$ cat src/rtl/s_term_dsp_trace_capture.sv
// ---------------------------------------------------------------------------
// s_term_dsp_trace_capture
//
// Trigger-based trace capture on the southbound S-wire bundle below the DSP
// column. The bundle is registered every cycle. Once armed, the block waits for
// a masked trigger match. It then stores the trigger sample and post_count
// further samples in a first-word-fall-through FIFO. The FIFO drains over a
// valid/ready port.
//
// Optional feature macro: S_TERM_TRACE_TIMESTAMP_EN
//   When defined, a free-running 16-bit cycle counter is stored with each
//   entry and presented on tr_ts alongside tr_data.
//
// Ports
//   UserCLK, reset          clock, asynchronous active-high reset
//   S1END..SS4END           southbound wires, bundle {SS4END,S4END,S2END,S2MID,S1END}
//   arm                     pulse: start capture (accepted in IDLE / DONE)
//   trig_mask, trig_value   masked trigger compare against the sampled bundle
//   post_count              samples stored after the trigger sample
//   tr_data/tr_valid/tr_ready  FIFO head, valid/ready stream
//   busy, done, overflow    status (overflow sticky until next arm)
//   tr_ts                   entry timestamp (only with S_TERM_TRACE_TIMESTAMP_EN)
// ---------------------------------------------------------------------------
module s_term_dsp_trace_capture #(
    parameter int WIDTH  = 52,
    parameter int DEPTH  = 16,
    parameter int POST_W = 8
) (
    input  logic              UserCLK,
    input  logic              reset,
    input  logic [3:0]        S1END,
    input  logic [7:0]        S2MID,
    input  logic [7:0]        S2END,
    input  logic [15:0]       S4END,
    input  logic [15:0]       SS4END,
    input  logic              arm,
    input  logic [WIDTH-1:0]  trig_mask,
    input  logic [WIDTH-1:0]  trig_value,
    input  logic [POST_W-1:0] post_count,
    output logic [WIDTH-1:0]  tr_data,
    output logic              tr_valid,
    input  logic              tr_ready,
    output logic              busy,
    output logic              done,
    output logic              overflow
`ifdef S_TERM_TRACE_TIMESTAMP_EN
    ,
    output logic [15:0]       tr_ts
`endif
);

    localparam int AW = $clog2(DEPTH);
    localparam logic [AW:0] FULL_CNT = (AW + 1)'(DEPTH);

    typedef enum logic [1:0] {IDLE, ARMED, CAPTURE, DONE} state_t;

    state_t            state_q, state_d;
    logic [WIDTH-1:0]  samp_q, samp_d;
    logic [POST_W-1:0] cnt_q, cnt_d;
    logic [AW-1:0]     wr_ptr_q, wr_ptr_d, rd_ptr_q, rd_ptr_d;
    logic [AW:0]       count_q, count_d;
    logic              overflow_q, overflow_d;
    logic              busy_q, busy_d, done_q, done_d;
    logic [WIDTH-1:0]  mem_q [DEPTH];
    logic              hit, push, pop, full, wr_en;

`ifdef S_TERM_TRACE_TIMESTAMP_EN
    logic [15:0]       ts_q, ts_d;
    logic [15:0]       ts_mem_q [DEPTH];
`endif

    always_comb begin
        samp_d     = {SS4END, S4END, S2END, S2MID, S1END};
        hit        = ((samp_q ^ trig_value) & trig_mask) == '0;
        state_d    = state_q;
        cnt_d      = cnt_q;
        overflow_d = overflow_q;
        push       = 1'b0;

        case (state_q)
            IDLE, DONE: begin
                if (arm) begin
                    state_d    = ARMED;
                    overflow_d = 1'b0;
                end
            end
            ARMED: begin
                if (hit) begin
                    push = 1'b1;
                    if (post_count == '0) begin
                        state_d = DONE;
                    end else begin
                        cnt_d   = post_count;
                        state_d = CAPTURE;
                    end
                end
            end
            CAPTURE: begin
                push  = 1'b1;
                cnt_d = cnt_q - POST_W'(1);
                if (cnt_q == POST_W'(1)) state_d = DONE;
            end
            default: state_d = IDLE;
        endcase

        full  = (count_q == FULL_CNT);
        pop   = (count_q != '0) && tr_ready;
        // A full FIFO still accepts a push when the head leaves in the same cycle.
        wr_en = push && (!full || pop);
        if (push && full && !pop) overflow_d = 1'b1;

        wr_ptr_d = wr_en ? wr_ptr_q + AW'(1) : wr_ptr_q;
        rd_ptr_d = pop   ? rd_ptr_q + AW'(1) : rd_ptr_q;
        count_d  = count_q + (AW + 1)'(wr_en) - (AW + 1)'(pop);

        busy_d = (state_d == ARMED) || (state_d == CAPTURE);
        done_d = (state_d == DONE);
`ifdef S_TERM_TRACE_TIMESTAMP_EN
        ts_d = ts_q + 16'd1;
`endif
    end

    always_ff @(posedge UserCLK or posedge reset) begin
        if (reset) begin
            state_q    <= IDLE;
            samp_q     <= '0;
            cnt_q      <= '0;
            wr_ptr_q   <= '0;
            rd_ptr_q   <= '0;
            count_q    <= '0;
            overflow_q <= 1'b0;
            busy_q     <= 1'b0;
            done_q     <= 1'b0;
`ifdef S_TERM_TRACE_TIMESTAMP_EN
            ts_q       <= '0;
`endif
        end else begin
            state_q    <= state_d;
            samp_q     <= samp_d;
            cnt_q      <= cnt_d;
            wr_ptr_q   <= wr_ptr_d;
            rd_ptr_q   <= rd_ptr_d;
            count_q    <= count_d;
            overflow_q <= overflow_d;
            busy_q     <= busy_d;
            done_q     <= done_d;
`ifdef S_TERM_TRACE_TIMESTAMP_EN
            ts_q       <= ts_d;
`endif
        end
    end

    // Storage needs no reset: entries are only visible while counted as valid.
    always_ff @(posedge UserCLK) begin
        if (wr_en) begin
            mem_q[wr_ptr_q] <= samp_q;
`ifdef S_TERM_TRACE_TIMESTAMP_EN
            ts_mem_q[wr_ptr_q] <= ts_q;
`endif
        end
    end

    assign tr_valid = (count_q != '0);
    assign tr_data  = tr_valid ? mem_q[rd_ptr_q] : '0;
    assign busy     = busy_q;
    assign done     = done_q;
    assign overflow = overflow_q;
`ifdef S_TERM_TRACE_TIMESTAMP_EN
    assign tr_ts    = tr_valid ? ts_mem_q[rd_ptr_q] : '0;
`endif

endmodule
$ cat config.mk
export PLATFORM = ihp-sg13g2
export DESIGN_NAME = s_term_dsp_trace_capture
export DESIGN_NICKNAME = d
export VERILOG_FILES = /design/src/rtl/s_term_dsp_trace_capture.sv
export SDC_FILE = /design/constraint.sdc
export NUM_CORES = 1
export LEC_CHECK = 0
export BUFFER_PORTS_ARGS = -buffer_cell sg13g2_buf_2
export CELL_PAD_IN_SITES_DETAIL_PLACEMENT = 1
export CELL_PAD_IN_SITES_GLOBAL_PLACEMENT = 2
export CORE_UTILIZATION = 52
export CTS_CLUSTER_SIZE = 7
export DETAILED_ROUTE_END_ITERATION = 10
export PLACE_DENSITY_LB_ADDON = 0.1
export SYNTH_ARGS = -nofsm -noshare
export SYNTH_HDL_FRONTEND = slang
export SYNTH_SLANG_ARGS = --single-unit
$ cat constraint.sdc
create_clock -name UserCLK -period 3 [get_ports UserCLK]
set_clock_uncertainty 0.05 [all_clocks]
set_input_delay 0.6 -clock UserCLK [delete_from_list [all_inputs] [get_ports UserCLK]]
set_output_delay 0.6 -clock UserCLK [all_outputs]
set_load 0.02 [all_outputs]
# Yosys cells after proc, flatten, opt, wreduce, memory -nomap -nowiden
# Memory sizes are Yosys's and may differ from the RTL's.
# Index checks and enable logic that the tools add are counted.
[word_totals]
register_bits = 78
ramBits = 832
inputBits = 168
out_inout_bits = 56
wordCells = 61
n_memories = 1
[mem_list]
columns = ["name", "words", "width", "rd", "rd_ports_with_merged_regs", "wr", "line", "rtl"]
rows = [
  ["mem_q", 16, 52, 1, 0, 1, "64", "logic [WIDTH-1:0] mem_q [DEPTH];"],
]
[classes]
add_sub_neg = 5
eq_ne = 10
mux = 16
bitwise_logic = 2
reduce_logical = 18
[ops]
columns = ["operator", "n"]
rows = [
  ["$and 52x52->52", 1],
  ["$logic_not 52->1", 1],
  ["$mux 52", 1],
  ["$xor 52x52->52", 1],
  ["$mux 8", 2],
  ["$pmux 8 s2", 1],
  ["$add 4x1->4 const B", 2],
  ["$eq 2x2->1 const B", 4],
  ["$eq 8x1->1 const B", 1],
  ["$logic_not 8->1", 1],
  ["$sub 8x1->8 const B", 1],
  ["$mux 1", 7],
  ["$mux 2", 3],
  ["$pmux 2 s3", 1],
  ["$reduce_bool 2->1", 3],
  ["$add 5x1->5", 1],
  ["$eq 5x5->1 const B", 1],
  ["$reduce_bool 5->1", 1],
  ["$sub 5x1->5", 1],
  ["$eq 2x1->1 const B", 2],
  ["$logic_and 1x1->1", 4],
  ["$ne 2x2->1 const B", 2],
  ["$reduce_and 3->1", 1],
  ["$logic_not 1->1", 2],
  ["5 further kinds", 6],
]

# Logic depth before layout (Yosys ltp)
# Gate-level depths: netlist of the first run.
[logic_depth]
word_depth = 9
ltp_mapped = 12
mapped_depth_nobuf = 7

# Least setup slack after synthesis of the first run
# Ideal clock, no wire load.
[synth_timing]
path_kind = "input to register"
start = "input port trig_value[38]"
end = "memory mem_q[4][43]"
setup_time_ns = 0.123
t_arrival_ns = 2.012
t_required_ns = 2.827
slack_ns = 0.814
stages = 11
path_buffers = 4
path_cell_list = "xor2_1 a22oi_1 nand4_1 nor4_2 a21o_2 buf_8 buf_16 and4_2 buf_16 buf_16 mux2_2"
[synth_between]
elab_chain_cells = 8
[synth_lines]
columns = ["item", "line", "rtl"]
rows = [
  ["start, declared", "38", "input logic [WIDTH-1:0] trig_value,"],
  ["$xor 52x52->52", "74", "hit = ((samp_q ^ trig_value) & trig_mask) == '0;"],
  ["$and 52x52->52", "74", ""],
  ["$logic_not 52->1", "74", ""],
  ["$mux 1", "88", "if (hit) begin"],
  ["$pmux 1 s2", "80", "case (state_q)"],
  ["$logic_and 1x1->1", "109", "wr_en = push && (!full || pop);"],
  ["$mux 1", "155", "if (wr_en) begin"],
  ["$mux 1 (implied by the code)", "156", "mem_q[wr_ptr_q] <= samp_q;"],
  ["end, declared", "64", ""],
]
# Every way passes these cells.

# Final worst setup path of the first run
[layout_timing]
start = "register rd_ptr_q[0]"
end = "output port tr_data[22]"
[layout_between]
elab_chain_cells = 2
[layout_lines]
columns = ["item", "line", "rtl"]
rows = [
  ["start, declared", "60", "logic [AW-1:0] wr_ptr_q, wr_ptr_d, rd_ptr_q, rd_ptr_d;"],
  ["start signal, assigned", "142", "rd_ptr_q <= rd_ptr_d;"],
  ["$mem_v2 16x52", "-", ""],
  ["$mux 52", "164", "assign tr_data = tr_valid ? mem_q[rd_ptr_q] : '0;"],
  ["end, declared", "40", "output logic [WIDTH-1:0] tr_data,"],
]
# Every way passes these cells.

==> summary.txt, run 1 <==
Route
  • DRT iter0 DRCs: 1108
  • Vias per inst: 6.19
  • Drt drc: 0
  • Via count: 24500
  • Routed Antenna Nets: 0
  • WL final: 163000 um
  • DR pass1 iterations: 5
  • Wire per inst: 41.1 um

Timing
  • RSZ-0062 raised after global routing: no
  • Rel. slew slack: 0.791
  • Slew @ Worst Pin: 0.524 ns
  • Max Slew Vio Count: 0
  • Final hold vios: 0
  • Fin crit period: 2.77 ns
  • Final setup viols: 0
  • Final period utilization: 0.922
  • Max-fanout violation count: 1
  • Max Clk Rate: 361 MHz
  • Final worst slack: 0.234 ns

Setup path
  • Kind of start point of the critical path: register
  • Crit path DAT: 2.12 ns
  • Crit. End Element: output pin
  • CP Data Required Time: 2.35 ns
  • WS Path Type: register to output pin
  • Reg-to-reg slack, setup: 0.38 ns
  • CP Max Fanout: 8
  • Reg2reg path depth: 10

Run
  • MaxCap Viol Count: 0

Global routing
  • Global route total overflow: 0
  • Tot GR Track Use: 0.116
  • Vias in the first global route: 27700
  • First-pass GRT wire length: 236000 um
  • Largest net degree at the start of global routing: 17
  • Initial antenna violation count: 0

Synth
  • Mean Syn Cell Area: 30.4 um2
  • Yosys reg bits: 910
  • Post-synth top area cell: dfrbpq_1
  • Post-synth top area share: 0.567
  • Synth area leaders: dfrbpq_1, mux2_1, mux4_1, buf_16, buf_8
  • Commonest cells in the netlist: dfrbpq_1, mux2_1, mux4_1
  • Post-synth cell types: 40
  • Synth Warn #: 1
  • Synthesized netlist cell count: 2582
  • Most frequent cell after synthesis: dfrbpq_1
  • Main flop type after synthesis: dfrbpq_1
  • Syn Std Cell Area: 0.0786 mm2
  • Register area share after synthesis: 0.567

Floorplan
  • Top-Level Pins: 224
  • Core ar.: 0.150 mm2
  • Taps Inserted: 0
  • DIE AREA: 0.180 mm2
  • Rows: 102
  • Initial Util: 0.525
  • Die extent in x: 424 um
  • Die Y: 424 um

Min path
  • Hold Path Depth: 1
  • Hold crit path type: primary input to register

Power
  • Final Power: 35.4 mW
  • Worst vdd ir: 8.37 mV
  • Leakage: 3870 nW
  • PD cells: 372 mW/mm2

Outcome
  • Failing checks: fanout limit
  • Outcome: finished, violations left

Clock network
  • Worst-path clk slew: 0.02 ns
  • H-tree depth: 5
  • Worst-skew pair later-pin latency: 0.40 ns
  • Clock root buffer master: buf_16
  • Total CTS buffers: 179
  • CTS sink cnt: 910
  • CTS tree: built
  • Hold buffer count at cts: 0
  • Clock Tree Buf Depth: 4

Cells and area
  • Synthesis-to-layout area growth: 21.1%
  • Share of cells above drive strength 1: 0.166
  • ANT cells: 0
  • Nets@finish: 4124
  • Post-Layout Inst Area: 0.0951 mm2

Placed design
  • Pre-CTS setup slack: -0.00334 ns
  • Post-DP HPWL: 121000 um
  • Post-Place Cell Area: 0.0869 mm2
  • Global placer's final weighted congestion: 0.502
  • Port bufs: 223
-- cells in the final DEF (no fill, tap or decap), drive strengths merged, types with 7 or more instances in the layout --
cell	netlist	final
dfrbpq	910	910
mux2	845	845
tiehi	1	832
buf	273	832
mux4	260	260
xor2	57	57
and2	56	56
a22oi	28	28
nor2	19	19
inv	14	14
nand2	13	13
a21oi	13	13
nand4	11	11
nor3	11	11
nor4	11	11
xnor2	7	7
nor2b	7	7
-- power breakdown --
| group | internal, mW | switching, mW | total (mW) |
|---|---|---|---|
| Sequential | 16.5 | 0.136 | 16.6 |
| Combinational | 3.97 | 2.00 | 5.97 |
| Clock | 8.77 | 4.01 | 12.8 |
| Total | 29.3 | 6.14 | 35.4 |
-- sequential cells by signal (all words and copies together) (netlist names), 2 cells and up --
register  cells
cnt_q         8
count_q       5
mem_q       832
rd_ptr_q      4
samp_q       52
state_q       2
wr_ptr_q      4
-- metal layers --
metal	wire length (um)	vias up	GRT usage
Metal1	-	12500	-
Metal4	1430	0	0.000971
Metal5	0	-	0
Metal3	70200	194	0.182
Metal2	91000	11800	0.288
-- worst max-delay path: stages (launching register included) --
cell	delay, ns
dfrbpq_2	0.27
buf_8	0.14
buf_4	0.17
buf_8	0.11
buf_2	0.22
mux4_1	0.32
mux4_1	0.27
and2_1	0.11
buf_2	0.09
-- worst paths after layout --
check	endpoint	start
worst max register to register	mem_q[11][49]	samp_q[12]
min in group asynchronous	samp_q[10]	reset
worst min-delay path	samp_q[2]	S1END[2]
max in group asynchronous	samp_q[38]	reset
worst min register to register	cnt_q[2]	cnt_q[2]
worst max-delay path	tr_data[22]	rd_ptr_q[0]
-- metrics by stage --
stage / util / setup TNS [ns] / std cells / hold slack [ns]
final: 0.635 / 0 / 3956 / 0.232
after global routing: 0.635 / 0 / 3956 / 0.154
after CTS: 0.635 / 0 / 3956 / 0.151
after detailed placement: 0.580 / -0.00334 / 3773 / 0.232
after global placement: 0.580 / 0 / 3772 / 0.218
after floorplan: - / 0 / 3413 / 0.207
-- what timing repair did --
item,CTS,global route
hold endpoints to repair,0,0
setup endpoints to repair,17,0
setup buffers,2,0
gates resized for setup,2,0
-- logic make-up after synthesis --
family | share of synthesized area
AO/OA/AOI/OAI | 0.00659
AND/OR/NAND/NOR | 0.0191
other | 0.0000924
buffers and inverters | 0.0732
XOR/XNOR | 0.0118
flip-flops | 0.567
multiplexers | 0.322
-- layout make-up --
cell class | count | area (um2)
Tie cell | 832 | 6040
Multi-Input combinational cell | 1368 | 28200
Sequential cell | 910 | 44600
Fill cell | 7666 | 54600
Clock buffer | 181 | 8210
Inverter | 14 | 76.2
Timing Repair Buffer | 651 | 8000
Note: power is estimated with default switching activity, not from simulation.
==> run 2, diff against run 1 <==
--- a/config.mk
+++ b/config.mk
@@ -6,9 +6,9 @@
 export NUM_CORES = 1
 export LEC_CHECK = 0
 export BUFFER_PORTS_ARGS = -buffer_cell sg13g2_buf_2
-export CELL_PAD_IN_SITES_DETAIL_PLACEMENT = 1
-export CELL_PAD_IN_SITES_GLOBAL_PLACEMENT = 2
-export CORE_UTILIZATION = 52
+export CELL_PAD_IN_SITES_DETAIL_PLACEMENT = 0
+export CELL_PAD_IN_SITES_GLOBAL_PLACEMENT = 1
+export CORE_UTILIZATION = 55
 export CTS_CLUSTER_SIZE = 7
 export DETAILED_ROUTE_END_ITERATION = 10
 export PLACE_DENSITY_LB_ADDON = 0.1
==> constraint.sdc (replaced) <==
create_clock -name UserCLK -period 3.4 [get_ports UserCLK]
set_clock_uncertainty 0.05 [all_clocks]
set_input_delay 0.68 -clock UserCLK [delete_from_list [all_inputs] [get_ports UserCLK]]
set_output_delay 0.68 -clock UserCLK [all_outputs]
set_load 0.02 [all_outputs]
==> run 2 against run 1 <==
Compared with the run above:
- the run still ends with fanout limit unresolved
- combinational power fell by 14%
- routed wire length is 8.2% lower
- core utilization rose by 2.3 points
- sequential share of layout area grew 1.1 points
- first-iteration DRC count shrank 7.6%
- cell count fell by 1.1%
- clock power fell by 13%
- sequential power shrank 11%
- sequential cell count unchanged
- power fell by 12%
- global-route usage down 0.35 points
- critical path depth is 2 lower
==> summary.txt, run 2 (same netlist as run 1, synthesis figures left out) <==
Placed design
  • Port bufs: 223
  • Post-DP HPWL: 113000 um
  • Global placer's final weighted congestion: 0.507

Cells and area
  • Top reg by flops: mem_q
  • Commonest cells after routing, fill and taps aside: dfrbpq_1, tiehi, mux2_1, buf_2, mux4_1
  • Registers with the most flip-flops: mem_q x832, samp_q x52, cnt_q x8
  • Nets@finish: 4082
  • Commonest non-fill, non-tap cell in the layout: dfrbpq_1
  • Share of cells above drive strength 1: 0.153
  • Max reg flops: 832
  • FILL cells: 5972
  • ANT cells: 0
  • Synthesis-to-layout area growth: 18.3%

Timing
  • Final setup viols: 0
  • Final period utilization: 0.913
  • TNS Setup: 0 ns
  • Final hold vios: 0
  • Max Slew Vio Count: 0
  • Slew @ Worst Pin: 0.561 ns
  • Max-fanout violation count: 1
  • Rel. slew slack: 0.776
  • Fin crit period: 3.10 ns
  • Max Clk Rate: 322 MHz
  • RSZ-0062 raised after global routing: no

Floorplan
  • Die Y: 413 um
  • Die extent in x: 413 um
  • Taps Inserted: 0
  • Core ar.: 0.141 mm2
  • Rows: 99
  • Initial Util: 0.556
  • Top-Level Pins: 224
  • DIE AREA: 0.171 mm2

Setup path
  • Worst path top cell family by delay: simple AND/OR/NAND/NOR gates
  • CP Data Required Time: 2.67 ns
  • Kind of start point of the critical path: register
  • Critical Path Start: count_q[2]
  • Crit path DAT: 2.37 ns
  • CP Max Fanout: 8
  • Slowest stage delay, CP: 0.57 ns
  • CP Buf/Inv Count: 3
  • Cell mode on critical path: buf_1
  • CP max-delay cell: nand2b_1
  • Worst r2r src: samp_q[12]
  • Worst-path cell chain: nor4_1 -> nand2b_1 -> buf_1 -> buf_1 -> and2_1 -> buf_2
  • WS Path Type: register to output pin
  • Crit. End Element: output pin

Power
  • Clk network pwr share: 0.361
  • Final Power: 31.1 mW
  • PD cells: 334 mW/mm2
  • Combinational share of power: 0.166
  • Sw Share: 0.171
  • Switching pwr: 5.30 mW
  • Internal power: 25.8 mW
  • Worst vdd ir: 8.09 mV
  • Leakage: 3750 nW
  • Reg power frac: 0.473

Global routing
  • First-pass GRT wire length: 220000 um
  • Vias in the first global route: 26700
  • Tot GR Track Use: 0.112
  • GRT Metal4 Usage: 0.000904
  • Initial antenna violation count: 0
  • Largest net degree at the start of global routing: 17
  • Global route total overflow: 0
  • GRT Metal3 Usage: 0.183
  • GR peak layer: Metal2
  • GR Layer Usage Metal2: 0.273

Route
  • DRT iter0 DRCs: 1024
  • Vias per inst: 6.15
  • Routed Antenna Nets: 0
  • Via count: 24100
  • Wire per inst: 38.1 um
  • Drt drc: 0
  • WL final: 149000 um
  • DR pass1 iterations: 5

Clock network
  • Total CTS buffers: 179
  • Clock root buffer master: buf_16
  • CTS sink cnt: 910
  • Clock Tree Buf Depth: 4
  • Post-CTS setup buffer count: 0
  • CTS tree: built
  • H-tree depth: 5
  • Worst-path clk slew: 0.02 ns
  • Hold buffer count at cts: 0
  • Worst-skew pair later-pin latency: 0.41 ns
  • Post-cts sizing count: 0

Min path
  • Hold_sp: cnt_q[2]
  • Hold crit path type: register to register

Outcome
  • Outcome: finished, violations left
  • Failing checks: fanout limit

Run
  • MaxCap Viol Count: 0
[run 2: area by class of cell]
type | instances | area, um2 | share of cell area
Sequential cell | 910 | 44600 | 0.480
Multi-Input combinational cell | 1368 | 28200 | 0.304
Clock buffer | 181 | 8210 | 0.0883
Tie cell | 832 | 6040 | 0.0650
Inverter | 14 | 76.2 | 0.000820
Timing Repair Buffer | 609 | 5830 | 0.0627
[run 2: power by group through the flow]
stage	Clock [mW]	Sequential, mW	Combinational, mW
2_1_floorplan	0	14.7	4.40
3_3_place_gp	0	14.8	5.14
3_5_place_dp	0	14.8	5.16
4_1_cts	11.3	14.7	5.17
5_1_grt	11.6	14.7	5.35
6_report	11.2	14.7	5.16
[run 2: worst reg2reg max path: stages, from the launching register on]
cell and delay [ns]:
dfrbpq_1 0.30, xor2_1 0.12, a22oi_1 0.30, nand4_1 0.36, nor4_2 0.24, buf_1 0.21, a21o_2 0.19, nand4_1 0.30
buf_4 0.23, buf_2 0.20, mux2_1 0.18
[run 2: metal layers]
layer | wire [um] | up-vias
Metal1 | - | 12400
Metal2 | 81200 | 11500
Metal3 | 66600 | 228
Metal4 | 1530 | 0
Metal5 | 0 | -
[run 2: metrics by stage]
step	instances	hold WS, ns	worst slack [ns]	cell area [um2]	util
after floorplan	3413	0.207	1.11	84600	-
after global placement	3733	0.223	0.123	84700	0.600
after detailed placement	3733	0.229	0.177	84700	0.600
after CTS	3914	0.230	0.203	93000	0.658
after global routing	3914	0.220	0.0665	93000	0.658
final	3914	0.238	0.296	93000	0.658
[run 2: final timing paths]
kind                                      to  slack, ns  cells after the start
worst min-delay path                cnt_q[2]       0.24                      1
worst max register to register  mem_q[0][18]       0.60                     10
min in group asynchronous         count_q[4]       0.68                      2
max in group asynchronous         samp_q[37]       1.73                      5
worst max-delay path             tr_data[42]       0.30                      6
worst min register to register      cnt_q[2]       0.24                      1
==> run 3, diff against run 2 <==
==> constraint.sdc (replaced) <==
create_clock -name UserCLK -period 3.4 [get_ports UserCLK]
set_clock_uncertainty 0.05 [all_clocks]
set_input_delay 0.68 -clock UserCLK [delete_from_list [all_inputs] [get_ports UserCLK]]
set_output_delay 0.68 -clock UserCLK [all_outputs]
set_load 0.1 [all_outputs]
==> run 3 against run 2 <==
Compared with the run above:
- power grew 0.12%
- worst setup slack better by 0.047 ns
- design area is 0.20% higher
- combinational power hardly changed
- sequential power barely moved
- critical path depth up 1
- routed wire length is 1.3% higher
- largest cell class unchanged
- critical endpoint is now tr_data[33]
- cell count barely moved
- sequential cell count is the same
- critical path type unchanged
- the run still ends with fanout limit unresolved
==> summary.txt, run 3 (same netlist as run 1, synthesis figures left out) <==
Outcome
  • Outcome: finished, violations left
  • Failing checks: fanout limit

Run
  • MaxCap Viol Count: 0

Cells and area
  • Registers with the most flip-flops: mem_q x832, samp_q x52, cnt_q x8
  • ANT cells: 0
  • Commonest cells after routing, fill and taps aside: dfrbpq_1, tiehi, mux2_1, buf_2, mux4_1
  • Post-Layout Inst Area: 0.0931 mm2
  • Synthesis-to-layout area growth: 18.6%
  • Top reg by flops: mem_q
  • Max reg flops: 832
  • Commonest non-fill, non-tap cell in the layout: dfrbpq_1
  • Post-route insts no fill: 3912
  • Nets@finish: 4080
  • Share of cells above drive strength 1: 0.153

Floorplan
  • Top-Level Pins: 224
  • Core ar.: 0.141 mm2
  • Taps Inserted: 0
  • Rows: 99
  • Die extent in x: 413 um
  • Die Y: 413 um
  • Initial Util: 0.556
  • DIE AREA: 0.171 mm2

Route
  • DRT iter0 DRCs: 1013
  • Via count: 24000
  • Drt drc: 0
  • Wire per inst: 38.7 um
  • Vias per inst: 6.14
  • Routed Antenna Nets: 0
  • DR pass1 iterations: 5
  • WL final: 151000 um

Setup path
  • CP Depth: 7
  • Critical Path Start: rd_ptr_q[0]
  • CP Max Fanout: 8
  • CP endpoint: tr_data[33]
  • CP max-delay cell: buf_1
  • Worst path top cell family by delay: buffers and inverters
  • Reg2reg path depth: 10
  • Worst-path cell chain: buf_8 -> buf_2 -> buf_1 -> mux4_1 -> mux4_1 -> and2_1 -> buf_2
  • WS Path Type: register to output pin
  • Crit path DAT: 2.33 ns
  • CP Buf/Inv Count: 4
  • Kind of start point of the critical path: register
  • CP Data Required Time: 2.67 ns
  • Worst reg2reg path endpoint: mem_q[1][22]
  • Crit. End Element: output pin
  • Slowest stage delay, CP: 0.41 ns
  • Reg-to-reg slack, setup: 0.51 ns
  • Worst r2r src: samp_q[21]

Timing
  • Final period utilization: 0.899
  • Fin crit period: 3.06 ns
  • Final hold vios: 0
  • Final worst slack: 0.343 ns
  • Max Clk Rate: 327 MHz
  • Max-fanout violation count: 1
  • Slew @ Worst Pin: 0.524 ns
  • RSZ-0062 raised after global routing: no
  • Max Slew Vio Count: 0
  • Final setup viols: 0
  • TNS Setup: 0 ns
  • Rel. slew slack: 0.791

Placed design
  • Post-Place Cells: 3731
  • Post-DP HPWL: 114000 um
  • Pre-CTS setup slack: 0.207 ns
  • Global placer's final weighted congestion: 0.509
  • Port bufs: 223
  • Post-Place Cell Area: 0.0849 mm2

Global routing
  • Initial antenna violation count: 0
  • First-pass GRT wire length: 222000 um
  • Vias in the first global route: 26900
  • Global route total overflow: 0
  • Tot GR Track Use: 0.114
  • Largest net degree at the start of global routing: 17

Clock network
  • CTS sink cnt: 910
  • Worst-path clk slew: 0.02 ns
  • Hold buffer count at cts: 0
  • Worst-skew pair later-pin latency: 0.40 ns
  • CTS tree: built
  • Post-cts sizing count: 0
  • Clock Tree Buf Depth: 4
  • Post-CTS setup buffer count: 0
  • H-tree depth: 5
  • Total CTS buffers: 179
  • Clock root buffer master: buf_16

Min path
  • Hold crit path type: register to register
  • Hold Path Depth: 1
  • Hold_sp: cnt_q[2]

Power
  • Worst vdd ir: 6.74 mV
  • Leakage: 3730 nW
  • PD cells: 334 mW/mm2
## run 3: worst min-delay path by stage
stage / endpoint / slack, ns
floorplan: cnt_q[2] / 0.21
global placement: cnt_q[2] / 0.22
detailed placement: cnt_q[2] / 0.23
CTS: samp_q[10] / 0.23
global route: samp_q[13] / 0.22
finish: cnt_q[2] / 0.24
## run 3: layout make-up
class	instances	area, um2
timing repair buffer	607	6010
fill	6001	48000
tie	832	6040
clock buffer	181	8210
sequential	910	44600
inverter	14	76.2
multi-input combinational	1368	28200
## run 3: report_power, final
part / total (mW) / switching (mW) / internal, mW
clock network: 11.2 / 3.48 / 7.74
logic: 5.19 / 1.73 / 3.46
registers: 14.7 / 0.115 / 14.6
total: 31.1 / 5.33 / 25.8
## run 3: worst register-to-register path, stage delays in order (launching register included)
cell,delay [ns]
dfrbpq_1,0.30
xor2_1,0.36
a22oi_1,0.40
nand4_1,0.19
buf_1,0.11
nor4_1,0.26
a21oi_2,0.25
nor4_2,0.25
buf_1,0.19
buf_2,0.21
mux2_1,0.20
## run 3: per-stage QoR
stage	total power, mW	util	hold WS, ns
5_1_grt	31.7	0.660	0.217
2_1_floorplan	19.1	-	0.207
6_report	31.1	0.660	0.236
3_5_place_dp	20.0	0.602	0.228
3_3_place_gp	20.0	0.602	0.218
4_1_cts	31.1	0.660	0.229
## run 3: layer usage
metal | wire length, um | global-route usage | up-vias | part of all wire
Metal1 | - | - | 12400 | -
Metal5 | 0 | 0 | - | 0
Metal3 | 68700 | 0.188 | 254 | 0.45
Metal2 | 80600 | 0.273 | 11400 | 0.53
Metal4 | 2050 | 0.00132 | 0 | 0.014
